--- src/rtl/mpu_isa_pkg.sv ---
// rtl/mpu_isa_pkg.sv - MPU instruction-set constants shared by the encoder and decoder
package mpu_isa_pkg;

    localparam int OP_W    = 3;
    localparam int FN_W    = 2;
    localparam int REG_W   = 3;
    localparam int IMM_W   = 8;
    localparam int IMMF_W  = 7;
    localparam int TGT_W   = 13;
    localparam int INSTR_W = 16;

    localparam logic [OP_W-1:0] OP_R       = 3'b000;
    localparam logic [OP_W-1:0] OP_I_FIRST = 3'b001;
    localparam logic [OP_W-1:0] OP_I_LAST  = 3'b100;
    localparam logic [OP_W-1:0] OP_J       = 3'b101;

    localparam logic signed [IMM_W-1:0] IMM_MAX = 8'sd63;
    localparam logic signed [IMM_W-1:0] IMM_MIN = -8'sd64;

    typedef enum logic [1:0] {
        ST_IDLE  = 2'b00,
        ST_RUN   = 2'b01,
        ST_DRAIN = 2'b10
    } enc_state_e;

    function automatic logic imm_out_of_range(input logic [IMM_W-1:0] imm);
        return ($signed(imm) > IMM_MAX) || ($signed(imm) < IMM_MIN);
    endfunction

endpackage

--- src/rtl/enc_skid_buf.sv ---
// rtl/enc_skid_buf.sv - 2-entry registered valid/ready buffer for packed words
module enc_skid_buf #(
    parameter int WIDTH = 24
) (
    input  logic             clk,
    input  logic             rst_n,
    input  logic [WIDTH-1:0] s_tdata_i,
    input  logic             s_tvalid_i,
    output logic             s_tready_o,
    output logic [WIDTH-1:0] m_tdata_o,
    output logic             m_tvalid_o,
    input  logic             m_tready_i
);

    logic [WIDTH-1:0] mem_q [2];
    logic             wr_ptr_q;
    logic             rd_ptr_q;
    logic [1:0]       cnt_q;
    logic             push;
    logic             pop;

    assign s_tready_o = (cnt_q != 2'd2);
    assign m_tvalid_o = (cnt_q != 2'd0);
    assign m_tdata_o  = mem_q[rd_ptr_q];
    assign push       = s_tvalid_i && s_tready_o;
    assign pop        = m_tvalid_o && m_tready_i;

    always_ff @(posedge clk) begin
        if (!rst_n) begin
            mem_q[0] <= '0;
            mem_q[1] <= '0;
            wr_ptr_q <= 1'b0;
            rd_ptr_q <= 1'b0;
            cnt_q    <= 2'd0;
        end else begin
            if (push) begin
                mem_q[wr_ptr_q] <= s_tdata_i;
                wr_ptr_q        <= ~wr_ptr_q;
            end
            if (pop) begin
                rd_ptr_q <= ~rd_ptr_q;
            end
            case ({push, pop})
                2'b10:   cnt_q <= cnt_q + 2'd1;
                2'b01:   cnt_q <= cnt_q - 2'd1;
                default: cnt_q <= cnt_q;
            endcase
        end
    end

endmodule

--- src/rtl/instr_encoder.sv ---
// rtl/instr_encoder.sv - packs instruction fields into 16-bit words for the loader; IMM_SAT_EN saturates bad immediates
module instr_encoder
    import mpu_isa_pkg::*;
#(
    parameter int ADDR_W    = 8,
    parameter int ERR_CNT_W = 4
) (
    input  logic                 clk,
    input  logic                 rst_n,
    input  logic                 start,
    input  logic [ADDR_W-1:0]    base_addr,
    input  logic                 in_valid,
    output logic                 in_ready,
    input  logic                 in_last,
    input  logic [OP_W-1:0]      in_opcode,
    input  logic [FN_W-1:0]      in_fn,
    input  logic [REG_W-1:0]     in_rd,
    input  logic [REG_W-1:0]     in_rs,
    input  logic [REG_W-1:0]     in_rt,
    input  logic [IMM_W-1:0]     in_imm,
    input  logic [TGT_W-1:0]     in_target,
    output logic                 out_valid,
    input  logic                 out_ready,
    output logic [INSTR_W-1:0]   out_instr,
    output logic [ADDR_W-1:0]    out_addr,
    output logic                 busy,
    output logic                 done,
    output logic                 err_illegal,
    output logic                 err_range,
    output logic [ERR_CNT_W-1:0] err_cnt
);

    localparam logic [ADDR_W-1:0] ADDR_MAX = '1;

    enc_state_e            state_q;
    logic [ADDR_W-1:0]     addr_q;
    logic                  err_illegal_q;
    logic                  err_range_q;
    logic [ERR_CNT_W-1:0]  err_cnt_q;
    logic                  done_q;

    logic                  op_illegal;
    logic                  op_itype;
    logic                  imm_oor;
    logic                  beat_drop;
    logic [IMMF_W-1:0]     imm_eff;
    logic [INSTR_W-1:0]    word;
    logic                  buf_ready;
    logic                  beat_acc;
    logic                  beat_emit;

    always_comb begin
        op_illegal = (in_opcode == 3'b110) || (in_opcode == 3'b111);
        op_itype   = (in_opcode >= OP_I_FIRST) && (in_opcode <= OP_I_LAST);
        imm_oor    = op_itype && imm_out_of_range(in_imm);
        imm_eff    = in_imm[IMMF_W-1:0];
`ifdef IMM_SAT_EN
        if (imm_oor) begin
            imm_eff = in_imm[IMM_W-1] ? IMM_MIN[IMMF_W-1:0] : IMM_MAX[IMMF_W-1:0];
        end
        beat_drop = op_illegal;
`else
        beat_drop = op_illegal || imm_oor;
`endif
        if (in_opcode == OP_R) begin
            word = {in_opcode, in_fn, 2'b00, in_rd, in_rs, in_rt};
        end else if (op_itype) begin
            word = {in_opcode, imm_eff, in_rs, in_rt};
        end else begin
            word = {in_opcode, in_target};
        end
    end

    assign in_ready  = (state_q == ST_RUN) && buf_ready;
    assign beat_acc  = in_valid && in_ready;
    assign beat_emit = beat_acc && !beat_drop;

    // A word landing on the top address closes the program: the address space never wraps.
    always_ff @(posedge clk) begin
        if (!rst_n) begin
            state_q       <= ST_IDLE;
            addr_q        <= '0;
            err_illegal_q <= 1'b0;
            err_range_q   <= 1'b0;
            err_cnt_q     <= '0;
            done_q        <= 1'b0;
        end else begin
            done_q <= 1'b0;
            case (state_q)
                ST_IDLE: begin
                    if (start) begin
                        state_q       <= ST_RUN;
                        addr_q        <= base_addr;
                        err_illegal_q <= 1'b0;
                        err_range_q   <= 1'b0;
                        err_cnt_q     <= '0;
                    end
                end
                ST_RUN: begin
                    if (beat_emit && (addr_q != ADDR_MAX)) begin
                        addr_q <= addr_q + 1'b1;
                    end
                    if (beat_acc && op_illegal) begin
                        err_illegal_q <= 1'b1;
                    end
                    if (beat_acc && imm_oor) begin
                        err_range_q <= 1'b1;
                    end
                    if (beat_acc && beat_drop && (err_cnt_q != '1)) begin
                        err_cnt_q <= err_cnt_q + 1'b1;
                    end
                    if (beat_acc && (in_last || (beat_emit && (addr_q == ADDR_MAX)))) begin
                        state_q <= ST_DRAIN;
                    end
                end
                ST_DRAIN: begin
                    if (!out_valid) begin
                        state_q <= ST_IDLE;
                        done_q  <= 1'b1;
                    end
                end
                default: state_q <= ST_IDLE;
            endcase
        end
    end

    enc_skid_buf #(
        .WIDTH(INSTR_W + ADDR_W)
    ) u_buf (
        .clk        (clk),
        .rst_n      (rst_n),
        .s_tdata_i  ({word, addr_q}),
        .s_tvalid_i (beat_emit),
        .s_tready_o (buf_ready),
        .m_tdata_o  ({out_instr, out_addr}),
        .m_tvalid_o (out_valid),
        .m_tready_i (out_ready)
    );

    assign busy        = (state_q != ST_IDLE);
    assign done        = done_q;
    assign err_illegal = err_illegal_q;
    assign err_range   = err_range_q;
    assign err_cnt     = err_cnt_q;

endmodule

--- config.mk ---
export PLATFORM = ihp-sg13g2
export DESIGN_NAME = instr_encoder
export DESIGN_NICKNAME = d
export VERILOG_FILES = /design/src/rtl/mpu_isa_pkg.sv /design/src/rtl/enc_skid_buf.sv /design/src/rtl/instr_encoder.sv
export SDC_FILE = /design/constraint.sdc
export NUM_CORES = 1
export LEC_CHECK = 0
export BUFFER_PORTS_ARGS = -buffer_cell sg13g2_buf_1
export CORE_AREA = 18 18 136 139
export DETAILED_ROUTE_END_ITERATION = 16
export DIE_AREA = 0 0 154 157
export GPL_ROUTABILITY_DRIVEN = 0
export GPL_TIMING_DRIVEN = 0
export PLACE_DENSITY_LB_ADDON = 0.25
export SLEW_MARGIN = 25
export SYNTH_ARGS = -nofsm -noshare
export SYNTH_HDL_FRONTEND = slang
export SYNTH_SLANG_ARGS = --single-unit
--- constraint.sdc ---
create_clock -name clk -period 3.4 [get_ports clk]
set_input_delay 0.17 -clock clk [delete_from_list [all_inputs] [get_ports clk]]
set_output_delay 0.17 -clock clk [all_outputs]
set_load 0.05 [all_outputs]
==> results of run 1 <==
state kept, by name, indices dropped and copies added, names as in the netlist, named ones only:
| signal | count |
|---|---|
| err_range | 1 |
| u_buf.cnt_q | 2 |
| err_illegal | 1 |
| done | 1 |
| err_cnt | 4 |
| u_buf.wr_ptr_q | 1 |
| u_buf.rd_ptr_q | 1 |
| u_buf.mem_q | 48 |
| state_q | 2 |
| addr_q | 8 |
metrics by stage:
step	hold slack [ns]	setup slack [ns]	std cells
after floorplan	0.266	1.99	506
after global placement	0.276	1.89	586
after detailed placement	0.282	1.02	611
after CTS	0.0553	1.00	638
after global routing	0.0517	0.814	638
final	0.0651	0.986	638
cells in the mapped netlist:
cell type         n  area [µm²]
sg13g2_nand2b_1   4        36.3
sg13g2_nor4_1     6        65.3
sg13g2_or2_1      2        18.1
sg13g2_and2_1    33         299
sg13g2_nor2_1    22         160
sg13g2_nor2b_1    3        27.2
sg13g2_nor3_1     5        45.4
sg13g2_tiehi      1        7.26
sg13g2_xnor2_1    6        87.1
sg13g2_a21o_1    11         140
sg13g2_dfrbpq_1  70        3430
sg13g2_a221oi_1   5        72.6
sg13g2_a21oi_1   17         154
sg13g2_buf_8      5         118
sg13g2_o21ai_1   34         308
sg13g2_buf_4      1        14.5
sg13g2_and3_1     2        25.4
sg13g2_nor2b_2    1        12.7
sg13g2_inv_1     19         103
sg13g2_nand4_1   10         109
sg13g2_nand3_1   33         299
sg13g2_buf_1     24         174
sg13g2_buf_2      8        72.6
sg13g2_a22oi_1    5        54.2
sg13g2_and2_2     1        10.9
sg13g2_nand2_1   28         203
sg13g2_nand3b_1   5        63.5
sg13g2_buf_16     2        90.7
sg13g2_and4_1     4        58.1
sg13g2_nand2_2    1        10.9
sg13g2_xor2_1     4        58.1
sg13g2_mux2_1    65        1180
final cells by class:
type / instances / area (µm²)
Clock inverter: 10 / 54.4
Timing Repair Buffer: 105 / 762
Clock buffer: 17 / 392
Inverter: 19 / 103
Tie cell: 70 / 508
Fill cell: 698 / 4560
Multi-Input combinational cell: 307 / 3500
Sequential cell: 70 / 3430
Buffer: 40 / 470
cells in the final DEF, fill, tap and decap left out, types with 5 or more instances in the layout:
cell type / instances
sg13g2_a21o_1: 11
sg13g2_mux2_1: 65
sg13g2_nand3_1: 33
sg13g2_a22oi_1: 5
sg13g2_buf_2: 8
sg13g2_xnor2_1: 6
sg13g2_buf_8: 21
sg13g2_nor4_1: 6
sg13g2_a221oi_1: 5
sg13g2_nand2_1: 28
sg13g2_a21oi_1: 17
sg13g2_buf_1: 129
sg13g2_tiehi: 70
sg13g2_nor3_1: 5
sg13g2_inv_1: 29
sg13g2_o21ai_1: 34
sg13g2_dfrbpq_1: 70
sg13g2_nor2_1: 22
sg13g2_nand4_1: 10
sg13g2_nand3b_1: 5
sg13g2_and2_1: 33
worst max-delay path: cells and delay by family (launching register included):
family | cells | cell delay, ns
buffers and inverters | 10 | 1.29
AOI/OAI and AO/OA | 1 | 0.13
and+or+nand+nor | 4 | 0.63
DFF | 1 | 0.24
final timing paths:
path	slack, ns	start	to	cells past startpoint
worst max-delay path	0.99	state_q[0]$_SDFFE_PN0P_	u_buf.mem_q[0][5]$_SDFFCE_PN0P_	15
worst min-delay path	0.07	in_rt[0]	u_buf.mem_q[0][8]$_SDFFCE_PN0P_	3
worst max register to register	0.99	state_q[0]$_SDFFE_PN0P_	u_buf.mem_q[0][5]$_SDFFCE_PN0P_	15
worst min register to register	0.29	u_buf.mem_q[0][6]$_SDFFCE_PN0P_	u_buf.mem_q[0][6]$_SDFFCE_PN0P_	2
routing by layer:
metal   vias to the layer above  part of all wire
Metal4                        3             0.035
Metal1                     1903                 -
Metal5                        -            0.0023
Metal3                       92              0.42
Metal2                     1666              0.54
where the power goes:
group | internal [mW] | switching [mW] | total (mW)
combinational | 0.0839 | 0.129 | 0.213
sequential | 1.14 | 0.0104 | 1.15
clock | 0.363 | 0.238 | 0.602
total | 1.59 | 0.378 | 1.97
cell families (layout without fill, tap and decap cells):
family	count (synthesis)	in the layout
other	1	70
AO/OA/AOI/OAI	72	72
buffers and inverters	59	191
XOR/XNOR	10	10
multiplexers	65	65
AND/OR/NAND/NOR	160	160
flip-flops	70	70
==> reports/qor.log, run 1 <==
qor: run_status.outcome finished, violations left
qor: run_status.violations max-fanout violations
qor: floorplan.fp.dieArea 0.0242 mm²
qor: sta.drv_fanout 1
qor: route.detail_route.vias_per_cell 5.74
qor: logic_synthesis.synth_warnings 1
qor: route.dr_wl_metal3 6.86 mm
qor: clock_tree.clkLatencyLatePin 0.33 ns
qor: sta.fin_worst_skew 0.00783 ns
qor: floorplan.die_height 157 µm
qor: logic_synthesis.synth_simple_gate_area_share 0.192
qor: logic_synthesis.synthMuxAreaShare 0.157
qor: route.drt.antenna.violating_nets 0
qor: sta.setup_repair_after_global_routing_missed_its_margin no
qor: floorplan.fp-row-count 31
qor: final_layout.syn_to_final_growth 22.8%
qor: route.route.layer.metal2.wl 8.95 mm
qor: logic_synthesis.synth_seq_area_share 0.457
qor: logic_synthesis.synth_cell_type_count 32
qor: route.detail_route.iter0.violations 212
qor: logic_synthesis.synth-compound-area-share 0.0971
qor: clock_tree.clkSinkCount 70
qor: critical_path.crit_top_cell sg13g2_buf_1
qor: floorplan.initial_core_util 0.545
qor: placement.post_dp_cell_area 0.00877 mm²
qor: placement.port_buffers 80
qor: logic_synthesis.netlist_area 0.00751 mm²
qor: grt.grt_remaining_overflow 0
qor: floorplan.core-area 0.0138 mm²
qor: route.wl_metal4 569 µm
qor: pwr.irDropWorstVdd 2.59 mV
qor: clock_tree.cts_hold_repair.buffers 0
qor: floorplan.die-width 154 µm
qor: sta.timing_worst_slew_pin_value 0.320 ns
qor: floorplan.tap_cells 0
qor: sta.maxClockFrequency 414 MHz
qor: sta.layout_worst_path_cycle_share 0.710
qor: critical_path.worst-endpoint-arrival 2.61 ns
qor: grt.grt_max_degree 17
qor: clock_tree.htreeDepth 4
qor: pwr.leakage 334 nW
qor: clock_tree.postCtsSetupRepairBufs 0
qor: clock_tree.path_clk_slew 0.03 ns
qor: clock_tree.tritoncts done
qor: final_layout.final_design_utilization 0.669
qor: grt.first_global_vias 3861
qor: critical_path.critical_path.startpoint_type flip-flop
qor: critical_path.end_kind flip-flop
qor: sta.slew_headroom 0.872
qor: sta.final_max_slew_viol_count 0
qor: logic_synthesis.yosys.area_share.xor_xnor 0.0193
qor: grt.grtUsagemetal4 0.00311
qor: clock_tree.ctsRootBufferMaster sg13g2_buf_4
qor: logic_synthesis.synth_comb_area_leader simple AND/OR/NAND/NOR gates
qor: clock_tree.cts_inserted_buffers 17
qor: sta.period_minus_slack 2.41 ns
qor: hold_path.hp-class input pin to flip-flop
qor: grt.global_route.peak_usage_layer Metal2
qor: final_layout.design.final.nets 679
qor: final_layout.antenna_cells_inserted 0
qor: final_layout.postLayoutCellArea 0.00922 mm²
qor: critical_path.crit_fanout 8
qor: logic_synthesis.avgSynthCellArea 17.2 µm²
qor: route.wl 16.4 mm
qor: sta.setup_viol 0
qor: grt.groute.layer.metal3.usage 0.141
qor: critical_path.worst_path_largest_cell_delay 0.24 ns
qor: clock_tree.post_cts_resize_count 0
qor: pwr.cellPowerDensity 213 mW/mm²
qor: sta.fin_setup_tns 0 ns
qor: logic_synthesis.synthCells 437
qor: critical_path.cpMaxStageDelayCell sg13g2_dfrbpq_1
qor: pwr.post-layout-total-power 1.97 mW
qor: logic_synthesis.ys_ff_latch 70
qor: grt.globalRoutemetal2Util 0.256
qor: critical_path.cp.required 3.59 ns
qor: route.drt_pre_antenna_iters 4
qor: run.max-cap-violations 0
qor: route.avg_wl_per_cell 25.7 µm
qor: final_layout.drive_above_1_share 0.0564
qor: critical_path.cp_cell_sequence nor2b_2 > buf_8 > buf_1 > and3_1 > buf_8 > buf_1 > and4_1 > buf_8 > buf_1 > nand2_1 > buf_4 > buf_1 > buf_8 > buf_1 > o21ai_1
qor: sta.report.final.hold_viol_count 0
qor: grt.wire_length_of_the_first_global_routing_pass 25.8 mm
qor: route.route.vias.total 3664
qor: floorplan.boundaryPins 83
qor: grt.grt_antenna_before_repair 0
qor: clock_tree.max-clock-path-buffers 2
qor: placement.hpwlAfterDp 12.9 mm
qor: critical_path.critical_path_class flip-flop to flip-flop
qor: grt.globalRouteTotalUtil 0.0963
qor: route.drc_errors 0
Note: power is estimated with default switching activity, not from simulation.
==> run 2, diff against run 1 <==
==> constraint.sdc (replaced) <==
create_clock -name clk -period 2.3 [get_ports clk]
set_input_delay 0.115 -clock clk [delete_from_list [all_inputs] [get_ports clk]]
set_output_delay 0.115 -clock clk [all_outputs]
set_load 0.05 [all_outputs]
==> reports/qor.log, run 2 (synthesis results as in run 1) <==
qor: final_layout.syn_to_final_growth 23.8%
qor: final_layout.mostFrequentLayoutCells 123 x sg13g2_buf_1, 70 x sg13g2_dfrbpq_1, 70 x sg13g2_tiehi
qor: pwr.leakage 331 nW [-0.92%]
qor: floorplan.core-area 0.0138 mm² [unchanged]
qor: grt.grt_max_degree 17 [unchanged]
qor: critical_path.critical_path.startpoint_type flip-flop
qor: critical_path.end_kind flip-flop
qor: sta.drv_fanout 1 [unchanged]
qor: run_status.violations max-fanout violations
qor: critical_path.reg2regPathDepth 14 [-1]
qor: clock_tree.htreeDepth 4 [unchanged]
qor: sta.maxClockFrequency 468 MHz [+13%]
qor: clock_tree.tritoncts done
qor: critical_path.critical_path_class flip-flop to flip-flop
qor: grt.grt_antenna_before_repair 0 [unchanged]
qor: floorplan.fp.dieArea 0.0242 mm² [unchanged]
qor: critical_path.crit_fanout 8 [unchanged]
qor: grt.globalRoutemetal2Util 0.258 [+0.00155]
qor: route.wl 16.4 mm [+0.21%]
qor: grt.grtUsagemetal4 0.00311 [unchanged]
qor: final_layout.regMostFlops u_buf.mem_q
qor: run.max-cap-violations 0 [unchanged]
qor: final_layout.stdcell_count 642 [+0.63%]
qor: floorplan.fp-row-count 31 [unchanged]
qor: hold_path.min-delay-start in_rs[0]
qor: clock_tree.postCtsSetupRepairBufs 0 [unchanged]
qor: grt.globalRouteTotalUtil 0.0964 [+0.000166]
qor: critical_path.worstSetupEndpoint u_buf.mem_q[1][14]$_SDFFCE_PN0P_
qor: placement.dp.cells 611 [unchanged]
qor: critical_path.worst-endpoint-arrival 2.35 ns [-0.26 ns]
qor: placement.hpwlAfterDp 12.9 mm [unchanged]
qor: floorplan.initial_core_util 0.545 [unchanged]
qor: grt.grt_remaining_overflow 0 [unchanged]
qor: sta.final_max_slew_viol_count 0 [unchanged]
qor: grt.global_route.peak_usage_layer Metal2
qor: hold_path.hp-class input pin to flip-flop
qor: clock_tree.max-clock-path-buffers 2 [unchanged]
qor: floorplan.die_height 157 µm [unchanged]
qor: clock_tree.ctsRootBufferMaster sg13g2_buf_4
qor: hold_path.hold_depth 3 [unchanged]
qor: route.detail_route.vias_per_cell 5.76 [+0.33%]
qor: final_layout.final_design_utilization 0.674 [+0.00553]
qor: clock_tree.clkLatencyLatePin 0.34 ns [about the same]
qor: route.drt_pre_antenna_iters 4 [unchanged]
qor: sta.period_minus_slack 2.14 ns [-0.276 ns]
qor: route.avg_wl_per_cell 25.6 µm [-0.41%]
qor: grt.first_global_vias 3851 [-0.26%]
qor: final_layout.final_common_cell sg13g2_buf_1
qor: grt.wire_length_of_the_first_global_routing_pass 25.9 mm [+0.22%]
qor: clock_tree.cts_inserted_buffers 17 [unchanged]
qor: sta.slew_headroom 0.870 [-0.00197]
qor: sta.setup_viol 0 [unchanged]
qor: critical_path.rr_startpoint state_q[0]$_SDFFE_PN0P_
qor: placement.port_buffers 80 [unchanged]
qor: sta.layout_worst_path_cycle_share 0.930 [+0.220]
qor: placement.placement.setup.worst_slack -0.0817 ns [-1.10 ns]
qor: route.detail_route.iter0.violations 215 [+1.4%]
qor: sta.setup_repair_after_global_routing_missed_its_margin no
qor: floorplan.boundaryPins 83 [unchanged]
qor: pwr.irDropWorstVdd 3.83 mV [+48%]
qor: clock_tree.path_clk_slew 0.03 ns [about the same]
qor: final_layout.drive_above_1_share 0.0654 [+0.00899]
qor: critical_path.rr_endpoint u_buf.mem_q[1][14]$_SDFFCE_PN0P_
qor: floorplan.tap_cells 0 [unchanged]
qor: route.drt.antenna.violating_nets 0 [unchanged]
qor: final_layout.largest_register_ff_count 48 [unchanged]
qor: grt.groute.layer.metal3.usage 0.141 [-0.000578]
qor: route.route.vias.total 3699 [+0.96%]
qor: sta.timing_worst_slew_pin_value 0.325 ns [+0.00494 ns]
qor: clock_tree.clkSinkCount 70 [unchanged]
qor: sta.fin_worst_skew 0.00749 ns [-0.000343 ns]
qor: run_status.outcome finished, violations left
qor: critical_path.critPathLaunch state_q[0]$_SDFFE_PN0P_
qor: critical_path.reg2reg_slack 0.16 ns [-0.82 ns]
qor: critical_path.cp.required 2.52 ns [-1.07 ns]
qor: pwr.post-layout-total-power 2.91 mW [+48%]
qor: final_layout.antenna_cells_inserted 0 [unchanged]
qor: sta.report.final.hold_viol_count 0 [unchanged]
qor: sta.final_critical_path_setup_slack 0.162 ns [-0.824 ns]
qor: pwr.cellPowerDensity 314 mW/mm² [+47%]
qor: route.drc_errors 0 [unchanged]
qor: final_layout.design.final.nets 683 [+0.59%]
qor: floorplan.die-width 154 µm [unchanged]
-- run 2: cell types whose count changed in the layout (fill, tap and decap cells not counted), sizes merged --
cell and change:
dlygate4sd3 +4
-- run 2: worst min path at each step --
| stage | endpoint |
|---|---|
| 2_1_floorplan | u_buf.mem_q[0][22]$_SDFFCE_PN0P_ |
| 3_3_place_gp | u_buf.mem_q[0][18]$_SDFFCE_PN0P_ |
| 3_5_place_dp | u_buf.mem_q[0][4]$_SDFFCE_PN0P_ |
| 4_1_cts | u_buf.mem_q[0][10]$_SDFFCE_PN0P_ |
| 5_1_grt | u_buf.mem_q[0][11]$_SDFFCE_PN0P_ |
| 6_report | u_buf.mem_q[0][11]$_SDFFCE_PN0P_ |
-- run 2: cell type report --
type / count / area (µm²)
tie: 70 / 508
clock inverter: 10 / 54.4
timing repair buffer: 109 / 838
multi-input combinational: 307 / 3500
clock buffer: 17 / 392
buffer: 40 / 470
sequential: 70 / 3430
inverter: 19 / 103
fill: 694 / 4490
-- run 2: repair_timing --
item	4_1_cts	5_1_grt
hold buffers	0	4
endpoints found under the setup margin	23	23
gates resized for setup	3	3
pin swaps	0	0
hold endpoints to repair	0	4
cloned	0	0
-- run 2: critical path: stages, from the launching register on --
cell and delay [ns]:
sg13g2_dfrbpq_1 0.24, sg13g2_nor2b_2 0.15, sg13g2_buf_8 0.08, sg13g2_buf_2 0.12
sg13g2_and3_1 0.16, sg13g2_buf_8 0.08, sg13g2_buf_1 0.14, sg13g2_and4_1 0.20
sg13g2_buf_8 0.08, sg13g2_buf_2 0.12, sg13g2_and2_2 0.13, sg13g2_buf_8 0.09
sg13g2_buf_16 0.07, sg13g2_buf_2 0.15, sg13g2_mux2_1 0.20
-- run 2: power by group --
part	internal (mW)	switching, mW	total, mW
clock	0.537	0.353	0.890
sequential	1.69	0.0155	1.70
combinational	0.128	0.192	0.320
total	2.35	0.560	2.91
-- run 2: layer usage --
layer,up-vias,share of wire,wire (µm)
Metal1,1910,-,-
Metal2,1664,0.55,9000
Metal3,121,0.42,6890
Metal4,4,0.033,542
Metal5,-,0.0012,19
-- run 2: metrics by stage --
| step | TNS [ns] | area [µm²] | hold WS (ns) |
|---|---|---|---|
| 5_1_grt | 0 | 9290 | 0.00123 |
| 3_3_place_gp | 0 | 8590 | 0.276 |
| 4_1_cts | 0 | 9220 | 0.000330 |
| 3_5_place_dp | -1.30 | 8770 | 0.282 |
| 2_1_floorplan | 0 | 8010 | 0.237 |
| 6_report | 0 | 9290 | 0.0187 |
